## src/rtl/csr_unit.sv

```systemverilog
// ---------------------------------------------------------------------------
// csr_unit
// Machine-mode CSR file with interrupt trap entry and MRET return for a
// single-issue pipeline. Holds mstatus, mie, mtvec, mepc, mcause and mip.
// A two-state FSM (IDLE / REDIRECT) raises 'interrupt' while a trap is being
// taken. It then produces a one-cycle 'epc_taken' pulse with the redirect
// target on 'epc'.
//
// Build option:
//   CSR_VECTORED_EN  defined   -> mtvec[1:0] writable; MODE=1 vectors traps
//                                 to base + 4*cause code.
//                    undefined -> mtvec[1:0] hardwired to 0, direct mode only.
// ---------------------------------------------------------------------------
module csr_unit (
    input  logic        clk,
    input  logic        rst,
    input  logic [11:0] csr_addr,
    input  logic [1:0]  csr_op,
    input  logic [31:0] csr_wdata,
    input  logic        is_mret,
    input  logic [31:0] pc_ex,
    input  logic        timer_irq,
    input  logic        ext_irq,
    output logic [31:0] csr_rdata,
    output logic        interrupt,
    output logic        epc_taken,
    output logic [31:0] epc
);

    localparam logic [11:0] ADDR_MSTATUS = 12'h300;
    localparam logic [11:0] ADDR_MIE     = 12'h304;
    localparam logic [11:0] ADDR_MTVEC   = 12'h305;
    localparam logic [11:0] ADDR_MEPC    = 12'h341;
    localparam logic [11:0] ADDR_MCAUSE  = 12'h342;
    localparam logic [11:0] ADDR_MIP     = 12'h344;

    localparam logic [1:0] OP_NONE  = 2'b00;
    localparam logic [1:0] OP_WRITE = 2'b01;
    localparam logic [1:0] OP_SET   = 2'b10;
    localparam logic [1:0] OP_CLEAR = 2'b11;

`ifdef CSR_VECTORED_EN
    localparam logic [31:0] MTVEC_MASK = 32'hFFFF_FFFF;
`else
    localparam logic [31:0] MTVEC_MASK = 32'hFFFF_FFFC;
`endif

    typedef enum logic {
        IDLE,
        REDIRECT
    } state_t;

    state_t      r_state;
    state_t      w_nextState;

    logic        r_mstatusMie;
    logic        r_mstatusMpie;
    logic        r_mieMtie;
    logic        r_mieMeie;
    logic [31:0] r_mtvec;
    logic [31:0] r_mepc;
    logic [31:0] r_mcause;
    logic        r_mipMtip;
    logic        r_mipMeip;
    logic [31:0] r_epc;

    logic [31:0] w_mstatus;
    logic [31:0] w_mie;
    logic [31:0] w_mip;
    logic [31:0] w_csrNew;
    logic        w_extPending;
    logic        w_timerPending;
    logic        w_pending;
    logic [3:0]  w_code;
    logic [31:0] w_vecBase;
    logic [31:0] w_trapVector;
    logic        w_doTrap;
    logic        w_doMret;
    logic        w_csrWe;

    assign w_mstatus = {24'b0, r_mstatusMpie, 3'b0, r_mstatusMie, 3'b0};
    assign w_mie     = {20'b0, r_mieMeie, 3'b0, r_mieMtie, 7'b0};
    assign w_mip     = {20'b0, r_mipMeip, 3'b0, r_mipMtip, 7'b0};

    assign w_extPending   = r_mipMeip & r_mieMeie;
    assign w_timerPending = r_mipMtip & r_mieMtie;
    assign w_pending      = r_mstatusMie & (w_extPending | w_timerPending);
    assign w_code         = w_extPending ? 4'd11 : 4'd7;
    assign w_vecBase      = {r_mtvec[31:2], 2'b00};

`ifdef CSR_VECTORED_EN
    assign w_trapVector = (r_mtvec[1:0] == 2'b01) ? (w_vecBase + {26'b0, w_code, 2'b00})
                                                 : w_vecBase;
`else
    assign w_trapVector = w_vecBase;
`endif

    assign epc = r_epc;

    // Read mux: unimplemented addresses return zero.
    always_comb begin
        csr_rdata = 32'b0;
        case (csr_addr)
            ADDR_MSTATUS: csr_rdata = w_mstatus;
            ADDR_MIE:     csr_rdata = w_mie;
            ADDR_MTVEC:   csr_rdata = r_mtvec;
            ADDR_MEPC:    csr_rdata = r_mepc;
            ADDR_MCAUSE:  csr_rdata = r_mcause;
            ADDR_MIP:     csr_rdata = w_mip;
            default:      csr_rdata = 32'b0;
        endcase
    end

    // Read-modify-write value; write masks are applied per register at commit.
    always_comb begin
        w_csrNew = csr_rdata;
        case (csr_op)
            OP_WRITE: w_csrNew = csr_wdata;
            OP_SET:   w_csrNew = csr_rdata | csr_wdata;
            OP_CLEAR: w_csrNew = csr_rdata & ~csr_wdata;
            default:  w_csrNew = csr_rdata;
        endcase
    end

    // Next-state and trap/return decode; a trap flushes the EX instruction.
    always_comb begin
        w_nextState = r_state;
        interrupt   = 1'b0;
        epc_taken   = 1'b0;
        w_doTrap    = 1'b0;
        w_doMret    = 1'b0;
        w_csrWe     = 1'b0;
        case (r_state)
            IDLE: begin
                interrupt = w_pending;
                w_csrWe   = (csr_op != OP_NONE) && !w_pending;
                if (w_pending) begin
                    w_doTrap    = 1'b1;
                    w_nextState = REDIRECT;
                end else if (is_mret) begin
                    w_doMret    = 1'b1;
                    w_nextState = REDIRECT;
                end
            end
            REDIRECT: begin
                epc_taken   = 1'b1;
                w_nextState = IDLE;
            end
            default: w_nextState = IDLE;
        endcase
    end

    // State register.
    always_ff @(posedge clk) begin
        if (rst) begin
            r_state <= IDLE;
        end else begin
            r_state <= w_nextState;
        end
    end

    // Interrupt lines are registered once into mip.
    always_ff @(posedge clk) begin
        if (rst) begin
            r_mipMtip <= 1'b0;
            r_mipMeip <= 1'b0;
        end else begin
            r_mipMtip <= timer_irq;
            r_mipMeip <= ext_irq;
        end
    end

    // CSR commit, trap entry and MRET return; MRET's mstatus update overrides a same-cycle write.
    always_ff @(posedge clk) begin
        if (rst) begin
            r_mstatusMie  <= 1'b0;
            r_mstatusMpie <= 1'b0;
            r_mieMtie     <= 1'b0;
            r_mieMeie     <= 1'b0;
            r_mtvec       <= 32'b0;
            r_mepc        <= 32'b0;
            r_mcause      <= 32'b0;
            r_epc         <= 32'b0;
        end else begin
            if (w_csrWe) begin
                case (csr_addr)
                    ADDR_MSTATUS: begin
                        r_mstatusMie  <= w_csrNew[3];
                        r_mstatusMpie <= w_csrNew[7];
                    end
                    ADDR_MIE: begin
                        r_mieMtie <= w_csrNew[7];
                        r_mieMeie <= w_csrNew[11];
                    end
                    ADDR_MTVEC:  r_mtvec  <= w_csrNew & MTVEC_MASK;
                    ADDR_MEPC:   r_mepc   <= {w_csrNew[31:2], 2'b00};
                    ADDR_MCAUSE: r_mcause <= w_csrNew;
                    default: ;
                endcase
            end
            if (w_doTrap) begin
                r_mepc        <= {pc_ex[31:2], 2'b00};
                r_mcause      <= {1'b1, 27'b0, w_code};
                r_mstatusMpie <= r_mstatusMie;
                r_mstatusMie  <= 1'b0;
                r_epc         <= w_trapVector;
            end else if (w_doMret) begin
                r_mstatusMie  <= r_mstatusMpie;
                r_mstatusMpie <= 1'b1;
                r_epc         <= r_mepc;
            end
        end
    end

endmodule

```

## config.mk

```make
export PLATFORM = asap7
export DESIGN_NAME = csr_unit
export DESIGN_NICKNAME = d
export VERILOG_FILES = /design/src/rtl/csr_unit.sv
export SDC_FILE = /design/constraint.sdc
export NUM_CORES = 1
export LEC_CHECK = 0
export ABC_CLOCK_PERIOD_IN_PS = 364
export BUFFER_PORTS_ARGS = -buffer_cell BUFx2_ASAP7_75t_R
export CAP_MARGIN = 20
export CORE_UTILIZATION = 48
export CORNER = TC
export DETAILED_ROUTE_END_ITERATION = 16
export GPL_ROUTABILITY_DRIVEN = 0
export PLACE_DENSITY = 0.7
export SLEW_MARGIN = 10
export SYNTH_ARGS = -nofsm -noshare
export SYNTH_HDL_FRONTEND = slang
export SYNTH_SLANG_ARGS = --single-unit
```

## constraint.sdc

```tcl
# times in ps, capacitances in fF
create_clock -name clk -period 364 [get_ports clk]
set_input_delay 0 -clock clk [delete_from_list [all_inputs] [get_ports clk]]
set_output_delay 0 -clock clk [all_outputs]
set_load 2 [all_outputs]
```

==> impl_metrics.ini, run 1 <==
[run_status]
status = completed

[yosys]
avgSynthCellArea_sq_um = 0.128
ys_seq_area_frac = 0.347
synth_top_cell_area_share = 0.347
ys_warn_count = 1
postSynthCellCount = 844
synthTopCellsByArea = DFFHQNx1 35%, AO32x1 5.0%, INVx1 4.9%
synth_most_common_cell = DFFHQNx1
ys.flop_type = DFFHQNx1
synth_common_cells = 129 x DFFHQNx1, 121 x INVx1, 72 x BUFx2
yosys.area.top_type = DFFHQNx1
syn_area_sq_um = 108
ys_ff_latch = 129
ys_async_sr_fraction = 0
yosysUniqueCellTypes = 35

[floorplanning]
die_w_microns = 17.0
core-area_sq_um = 222
die_h_microns = 17.0
num_io_pins = 149
rows = 55
die_area_sq_um = 290
initial_utilization = 0.488

[global_route]
grtUsageTotal = 0.135
grt_pass1_wl_microns = 4900
gr-total-overflow = 0
grt_max_degree = 49
grt_pass1_vias = 9414

[cells_and_area]
final_nets = 1258
drive_above_1_share = 0.470
final_cell_count_no_fill = 1298
fill_cells = 1145
diodes = 0
regArea_sq_um = 37.6
synthToLayoutAreaGrowth_pct = 30.4
multi_input_area_sq_um = 58.9

[power]
combPwrFrac = 0.133
p_leak_nw = 134
power.internal_mw = 0.864
peakVddDrop_mv = 3.09
seq_power_share = 0.382
cellPowerDensity_mw_per_mm2 = 8060
clkPwrFrac = 0.485
p_switching_mw = 0.274
p_sw_frac = 0.240

[worst_setup_path]
start_kind = flip-flop
critPathMaxFanout = 21
r2r_cells = 7
reg2reg_from = r_mieMeie$_SDFFE_PP0P_
worst-endpoint-arrival_ps = 419
crit_end = r_mepc[24]$_SDFFE_PP0P_
rrSetupSlack_ps = 9
crit_path_start = r_mieMeie$_SDFFE_PP0P_
worstPathRequired_ps = 428
r2r-end = r_mepc[24]$_SDFFE_PP0P_
path_class = reg2reg
critPathCaptureType = flip-flop

[timing]
fin_skew_ps = 5.43
max-slew-margin-rel = 0.556
max_freq_mhz = 2810
period_share = 0.976
post-route-min-period_ps = 355
rsz0062_at_grt = no
tightestPinTransition_ps = 142
slew_viol_final = 0
finalHoldViolations = 0
finalSetupViolations = 0
fin_tns_setup_ps = 0

[clocking]
root_buffer = BUFx4
clockBufferDepth = 2
cts.clk_slew.worst_paths_ps = 16
cts_max_level = 4
postCtsSetupBuffers = 0
cts.sinks = 129
tritoncts = built
cts-buffers-inserted = 17
clk_latency_ps = 85

[route]
drtIter0Drc = 251
ant_nets = 0
routed_wl_microns = 3210
dr.pass1.iters = 4
vias_per_cell = 7.84
route.detailed.drc = 0
post_drt_wl_per_cell_microns = 2.47
vias = 10200

[place]
placement.io_buffers = 144
dpl.hpwl_microns = 2070
place_inst = 1052

[worst_hold_path]
hold_path_depth = 7
hold_class = in2reg
min_from = pc_ex[31]

[run]
maxCapViolCount = 0
## layout by cell type, fill, tap and decap left out, types with 4 or more instances in the layout
cell type	n
OR2x2	9
OR5x1	13
BUFx24	4
OR3x1	30
OA21x2	27
AND3x1	8
AO22x2	7
NOR2x1	14
OAI22x1	27
BUFx6f	5
AND2x2	11
BUFx2	358
OA211x2	44
BUFx3	31
AOI22x1	22
OAI21x1	24
INVx1	121
DFFHQNx1	128
OR4x1	13
BUFx10	20
AO21x1	44
OA22x2	19
AO221x1	33
AO22x1	16
AOI21x1	28
AO32x1	46
NOR3x1	4
NAND2x1	52
## metrics by stage
stage / cell area, sq um / power [mW] / hold WS [ps] / utilization / worst slack (ps)
after global placement: 119 / 0.565 / 22.8 / 0.535 / 24.8
final: 141 / 1.14 / 2.29 / 0.636 / 8.65
after floorplan: 108 / 0.527 / 6.05 / - / 43.2
after global routing: 141 / 1.16 / 0.833 / 0.636 / 1.21
after CTS: 141 / 1.14 / 0.119 / 0.635 / 3.79
after detailed placement: 119 / 0.565 / 23.1 / 0.535 / 19.5
## worst max-delay path, stage by stage (launching register included)
cell	delay, ps
DFFHQNx1	65
OAI22x1	31
AO221x1	65
OA21x2	75
BUFx3	45
AOI22x1	14
BUFx2	23
OAI22x1	13
## per-layer routing
| metal | vias up | GRT usage | wire length [microns] |
|---|---|---|---|
| M2 | 5385 | 0.306 | 1080 |
| M3 | 897 | 0.282 | 1580 |
| M5 | 2 | 0.0312 | 102 |
| M1 | 3779 | - | - |
| M7 | - | 0 | 0 |
| M4 | 116 | 0.0341 | 442 |
| M6 | 0 | 0 | 2 |
## state kept, by name (all words and copies together) (netlist names)
name / flops
r_mipMtip: 1
r_mipMeip: 1
r_mieMeie: 1
r_mcause: 32
r_mieMtie: 1
r_mtvec: 30
r_mstatusMpie: 1
r_state: 1
r_mstatusMie: 1
epc: 30
r_mepc: 30
## area by class of cell
cell class,count,area share
flip-flops and latches,129,0.266
multi-input cells,510,0.417
well taps,110,0.0227
inverters,121,0.0375
clock inverters,5,0.00330
tie cells,2,0.000619
clock buffers,27,0.0437
repair buffers,394,0.209
## how the worst min path moves through the flow
stage	slack, ps	endpoint
floorplan	6	r_mipMeip$_SDFF_PP0_
global placement	23	r_mipMeip$_SDFF_PP0_
detailed placement	23	r_mipMeip$_SDFF_PP0_
CTS	0.1	r_mepc[31]$_SDFFE_PP0P_
global route	0.8	r_mepc[19]$_SDFFE_PP0P_
finish	2	r_mepc[31]$_SDFFE_PP0P_
## cells by family (layout without fill, tap and decap cells)
group | Yosys count | in the layout | share of synthesized area
xor gates and xnor gates | 1 | 1 | 0.00148
DFF | 129 | 129 | 0.347
other | 1 | 2 | 0.000404
and+or+nand+nor | 156 | 156 | 0.134
buffers and inverters | 204 | 547 | 0.109
AOI/OAI and AO/OA | 353 | 353 | 0.407
## repair_timing
| action | in CTS | in global routing |
|---|---|---|
| hold buffers | 211 | 3 |
| gates resized for setup | 0 | 2 |
| endpoints found under the hold margin | 96 | 4 |
| setup endpoints to repair | 0 | 4 |
## power groups by stage
stage / clock, mW / sequential [mW] / combinational (mW)
after floorplan: 0 / 0.447 / 0.0803
after global placement: 0 / 0.448 / 0.117
after detailed placement: 0 / 0.448 / 0.117
after CTS: 0.552 / 0.435 / 0.149
after global routing: 0.566 / 0.434 / 0.158
final: 0.552 / 0.435 / 0.151
Power figures use the tool's default switching activity.
==> run 2: changes to the inputs <==
--- a/config.mk
+++ b/config.mk
@@ -12,7 +12,7 @@
 export CORNER = TC
 export DETAILED_ROUTE_END_ITERATION = 16
 export GPL_ROUTABILITY_DRIVEN = 0
-export PLACE_DENSITY = 0.7
+export PLACE_DENSITY = 0.71
 export SLEW_MARGIN = 10
 export SYNTH_ARGS = -nofsm -noshare
 export SYNTH_HDL_FRONTEND = slang
==> run 2 against run 1 <==
  * Non-clock buffer count increased by 11
  * Power down 4.3%
  * Count of clock-buffer cells in the layout decreased by 3
  * Die area unchanged
  * Routed wire length increased by 1.2%
  * Sequential power about the same
  * Global-route usage up 0.13 points
  * Combinational power is essentially flat
  * Via count is 1.0% higher
  * Clock skew is 0.52 ps higher
  * Hold slack about the same
  * Critical endpoint is now r_mepc[2]$_SDFFE_PP0P_
  * Largest power group unchanged
  * Highest routed layer is now M5
==> impl_metrics.ini, run 2 (synthesis gave the netlist of run 1 again) <==
[worst_setup_path]
critPathMaxFanout = 7
reg2reg_from = r_mieMeie$_SDFFE_PP0P_
r2r-end = r_mepc[2]$_SDFFE_PP0P_
r2r_cells = 8
worstPathRequired_ps = 442
critPathCaptureType = flip-flop
start_kind = flip-flop
rrSetupSlack_ps = 8
worst-endpoint-arrival_ps = 433
path_class = reg2reg

[cells_and_area]
multi_input_area_sq_um = 58.8
drive_above_1_share = 0.474
fin_util = 0.636
final_nets = 1269
regArea_sq_um = 37.6
synthToLayoutAreaGrowth_pct = 30.5
largest_reg_flops = 32
regMostFlops = r_mcause
diodes = 0
final_common_cell = BUFx2
layout_common_cells = 365 x BUFx2, 129 x DFFHQNx1, 121 x INVx1
fill_cells = 1170

[worst_hold_path]
hold_path_depth = 6
hold_class = in2reg
worstHoldEndpoint = r_mcause[11]$_SDFFE_PP0P_
min_from = csr_wdata[11]

[timing]
period_share = 0.977
post-route-min-period_ps = 356
fin_tns_setup_ps = 0
slew_viol_final = 0
max-slew-margin-rel = 0.538
fin_skew_ps = 5.95
rsz0062_at_grt = no
finalSetupViolations = 0
tightestPinTransition_ps = 148
finalHoldViolations = 0
max_freq_mhz = 2810

[global_route]
grt_pass1_wl_microns = 4920
grt_max_degree = 49
grt_pass1_vias = 9500
grtUsageTotal = 0.136
gr-total-overflow = 0

[power]
peakVddDrop_mv = 3.28
power.internal_mw = 0.814
seq_power_share = 0.399
p_leak_nw = 134
p_sw_frac = 0.252
p_switching_mw = 0.275
clkPwrFrac = 0.462
cellPowerDensity_mw_per_mm2 = 7710
combPwrFrac = 0.139

[floorplanning]
initial_utilization = 0.488
num_io_pins = 149
core-area_sq_um = 222
die_h_microns = 17.0
rows = 55
die_w_microns = 17.0
die_area_sq_um = 290

[clocking]
clockBufferDepth = 2
clk_latency_ps = 85
cts.clk_slew.worst_paths_ps = 15
tritoncts = built
cts-buffers-inserted = 17
cts.sinks = 129
cts_max_level = 4
root_buffer = BUFx4

[run]
maxCapViolCount = 0

[route]
drtIter0Drc = 266
vias = 10300
routed_wl_microns = 3250
post_drt_wl_per_cell_microns = 2.48
vias_per_cell = 7.86
dr.pass1.iters = 4
route.detailed.drc = 0
ant_nets = 0

[place]
dpl.hpwl_microns = 2060
placement.io_buffers = 144

[run_status]
status = completed
[run 2: layer usage]
layer | wire [microns] | GRT usage
M3 | 1630 | 0.287
M2 | 1050 | 0.302
M5 | 89 | 0.0292
M4 | 479 | 0.0419
M7 | 0 | 0
M6 | 0 | 0
[run 2: power by group through the flow]
stage	clock, mW	sequential [mW]	combinational [mW]
final	0.504	0.434	0.151
after global routing	0.517	0.434	0.157
after CTS	0.502	0.435	0.149
after detailed placement	0	0.447	0.118
after global placement	0	0.447	0.118
after floorplan	0	0.447	0.0803
[run 2: repair_timing]
action	4_1_cts	5_1_grt
setup buffers	0	4
gates resized for setup	0	1
endpoints found under the setup margin	0	12
hold buffers	218	2
endpoints found under the hold margin	104	3
[run 2: how the worst max path moves through the flow]
stage,from,end,slack [ps]
detailed placement,r_mieMeie$_SDFFE_PP0P_,r_mepc[14]$_SDFFE_PP0P_,29
global placement,r_mieMeie$_SDFFE_PP0P_,r_mepc[17]$_SDFFE_PP0P_,36
floorplan,r_state$_SDFF_PP0_,r_mtvec[10]$_SDFFE_PP0P_,43
global route,r_mieMeie$_SDFFE_PP0P_,r_mepc[2]$_SDFFE_PP0P_,2
finish,r_mieMeie$_SDFFE_PP0P_,r_mepc[2]$_SDFFE_PP0P_,8
CTS,r_mieMeie$_SDFFE_PP0P_,r_mepc[26]$_SDFFE_PP0P_,10
[run 2: layout make-up]
| cell class | instances | area share |
|---|---|---|
| sequential | 129 | 0.266 |
| clock buffer | 24 | 0.0374 |
| multi-input combinational | 510 | 0.416 |
| tap | 110 | 0.0227 |
| clock inverter | 8 | 0.00485 |
| tie | 2 | 0.000619 |
| inverter | 121 | 0.0375 |
| timing repair buffer | 405 | 0.214 |
[run 2: per-stage QoR]
step	area (sq um)	cells	setup slack [ps]	hold slack [ps]	power (mW)
after floorplan	108	845	43.2	6.05	0.527
after global placement	119	1053	35.9	22.8	0.565
after detailed placement	119	1053	29.3	22.9	0.565
after CTS	141	1303	9.76	0.167	1.08
after global routing	141	1309	2.32	0.0287	1.11
final	141	1309	8.46	2.25	1.09
[run 2: critical path: stages (launching register included)]
cell	delay, ps
DFFHQNx1	65
OAI22x1	28
AO221x1	57
OR3x1	59
BUFx3	41
AO32x1	35
BUFx2	19
AO21x1	21
BUFx2	19
==> run 3: changes to the inputs <==
--- a/config.mk
+++ b/config.mk
@@ -6,7 +6,7 @@
 export NUM_CORES = 1
 export LEC_CHECK = 0
 export ABC_CLOCK_PERIOD_IN_PS = 364
-export BUFFER_PORTS_ARGS = -buffer_cell BUFx2_ASAP7_75t_R
+export BUFFER_PORTS_ARGS = -buffer_cell BUFx4_ASAP7_75t_R
 export CAP_MARGIN = 20
 export CORE_UTILIZATION = 48
 export CORNER = TC
==> run 3 against run 2 <==
  * Combinational power rose by 5%
  * Critical path type unchanged
  * First-iteration DRC count rose by 14%
  * Clock power down 8.5%
  * Utilization grew 0.40 points
  * Worst setup slack improved by 2.0 ps
  * Global-route usage down 0.27 points
  * Final area rose by 0.63%
  * Largest power group unchanged
  * Non-clock buffer count fell by 38
  * Critical path depth decreased by 2
  * Largest cell class unchanged
  * Sequential cell count unchanged
  * Sequential share of layout area decreased by 0.17 points
==> impl_metrics.ini, run 3 (synthesis gave the netlist of run 1 again) <==
[floorplanning]
die_w_microns = 17.0
num_io_pins = 149
initial_utilization = 0.488
die_area_sq_um = 290
die_h_microns = 17.0
core-area_sq_um = 222
rows = 55

[route]
vias = 10100
dr.pass1.iters = 4
post_drt_wl_per_cell_microns = 2.53
drtIter0Drc = 303
routed_wl_microns = 3210
vias_per_cell = 7.92
dr.max_layer_used = M5
wl_m2_microns = 1090
wl_m3_microns = 1590
route.detailed.drc = 0
wl_m4_microns = 445
ant_nets = 0

[cells_and_area]
synthToLayoutAreaGrowth_pct = 31.3
largest_reg_flops = 32
final_nets = 1231
stdcell_area_sq_um = 142
fin_util = 0.640
layout_common_cells = 188 x BUFx2, 145 x BUFx4, 129 x DFFHQNx1
multi_input_area_sq_um = 58.8
regMostFlops = r_mcause
drive_above_1_share = 0.455
fill_cells = 1180
diodes = 0
final_common_cell = BUFx2
regArea_sq_um = 37.6

[timing]
slew_viol_final = 0
whs_ps = 1.94
rsz0062_at_grt = no
finalHoldViolations = 0
finalSetupViolations = 0
max_freq_mhz = 2830
worst_slack_ps = 10.4
period_share = 0.971
post-route-min-period_ps = 354
fin_skew_ps = 6.65
tightestPinTransition_ps = 199
fin_tns_setup_ps = 0
max-slew-margin-rel = 0.377

[clocking]
root_buffer = BUFx4
cts.sinks = 129
cts.clk_slew.worst_paths_ps = 15
tritoncts = built
cts-buffers-inserted = 17
cts_max_level = 4
clk_latency_ps = 85
clockBufferDepth = 2

[worst_setup_path]
critPathMaxFanout = 12
r2r_cells = 6
worstPathRequired_ps = 435
reg2reg_from = r_mieMeie$_SDFFE_PP0P_
crit_path_start = r_mieMeie$_SDFFE_PP0P_
worst-endpoint-arrival_ps = 424
crit_end = r_mepc[14]$_SDFFE_PP0P_
start_kind = flip-flop
critPathCaptureType = flip-flop
r2r-end = r_mepc[14]$_SDFFE_PP0P_
path_class = reg2reg
rrSetupSlack_ps = 10

[place]
placement.io_buffers = 144
dpl.hpwl_microns = 2080
post_dp_cell_area_sq_um = 123
place_ws_ps = 32.1

[run_status]
status = completed

[run]
maxCapViolCount = 0

[power]
peakVddDrop_mv = 3.97
p_leak_nw = 139
cellPowerDensity_mw_per_mm2 = 7420

[global_route]
grt_pass1_wl_microns = 4810
grt_max_degree = 60
gr-total-overflow = 0
grt_pass1_vias = 9193
grtUsageTotal = 0.133

[worst_hold_path]
hold_class = in2reg
==> run 3: changes by cell type in the layout (fill, tap and decap cells not counted), sizes merged <==
| cell | previous run | this run |
|---|---|---|
| BUF | 429 | 396 |
| INV | 129 | 122 |
==> run 3: layout make-up <==
type                    instances  share of cell area
multi-input cells             510               0.413
tie cells                       2            0.000615
clock buffers                  29              0.0370
repair buffers                367               0.224
well taps                     110              0.0226
flip-flops and latches        129               0.265
clock inverters                 1            0.000513
inverters                     121              0.0372
==> run 3: metrics by stage <==
step           total power, mW  cells
3_3_place_gp             0.577   1052
4_1_cts                   1.05   1262
3_5_place_dp             0.578   1052
6_report                  1.06   1269
2_1_floorplan            0.527    845
5_1_grt                   1.07   1269
==> run 3: where the power goes <==
group / leakage [nW] / internal, mW / switching [mW]
logic: 103 / 0.0790 / 0.0800
registers: 28.4 / 0.430 / 0.00431
clock network: 7.73 / 0.291 / 0.170
==> run 3: how the worst min path moves through the flow <==
stage,from,endpoint,slack (ps),cells after the start
2_1_floorplan,ext_irq,r_mipMeip$_SDFF_PP0_,6,1
4_1_cts,csr_wdata[29],r_mtvec[29]$_SDFFE_PP0P_,0.4,4
5_1_grt,csr_wdata[15],r_mtvec[15]$_SDFFE_PP0P_,0.5,4
3_3_place_gp,timer_irq,r_mipMtip$_SDFF_PP0_,31,2
3_5_place_dp,rst,r_state$_SDFF_PP0_,31,2
6_report,csr_wdata[20],r_mtvec[20]$_SDFFE_PP0P_,2,5
==> run 3: what timing repair did <==
action | in CTS | in global routing
gates resized for setup | 0 | 0
setup buffers | 0 | 3
hold buffers | 180 | 4
endpoints found under the hold margin | 95 | 5
endpoints found under the setup margin | 0 | 3
==> run 3: layer usage <==
metal | global-route usage | vias to the layer above
M2 | 0.302 | 5355
M5 | 0.0248 | 0
M3 | 0.279 | 866
M1 | - | 3723
M4 | 0.0403 | 109
M7 | 0 | -
M6 | 0 | 0
==> run 3: worst max-delay path, stage by stage (launching register included) <==
cell and delay (ps):
DFFHQNx1 65, OAI22x1 29, AO221x1 61, OR3x1 61
NOR2x1 59, AO22x1 41, BUFx2 19
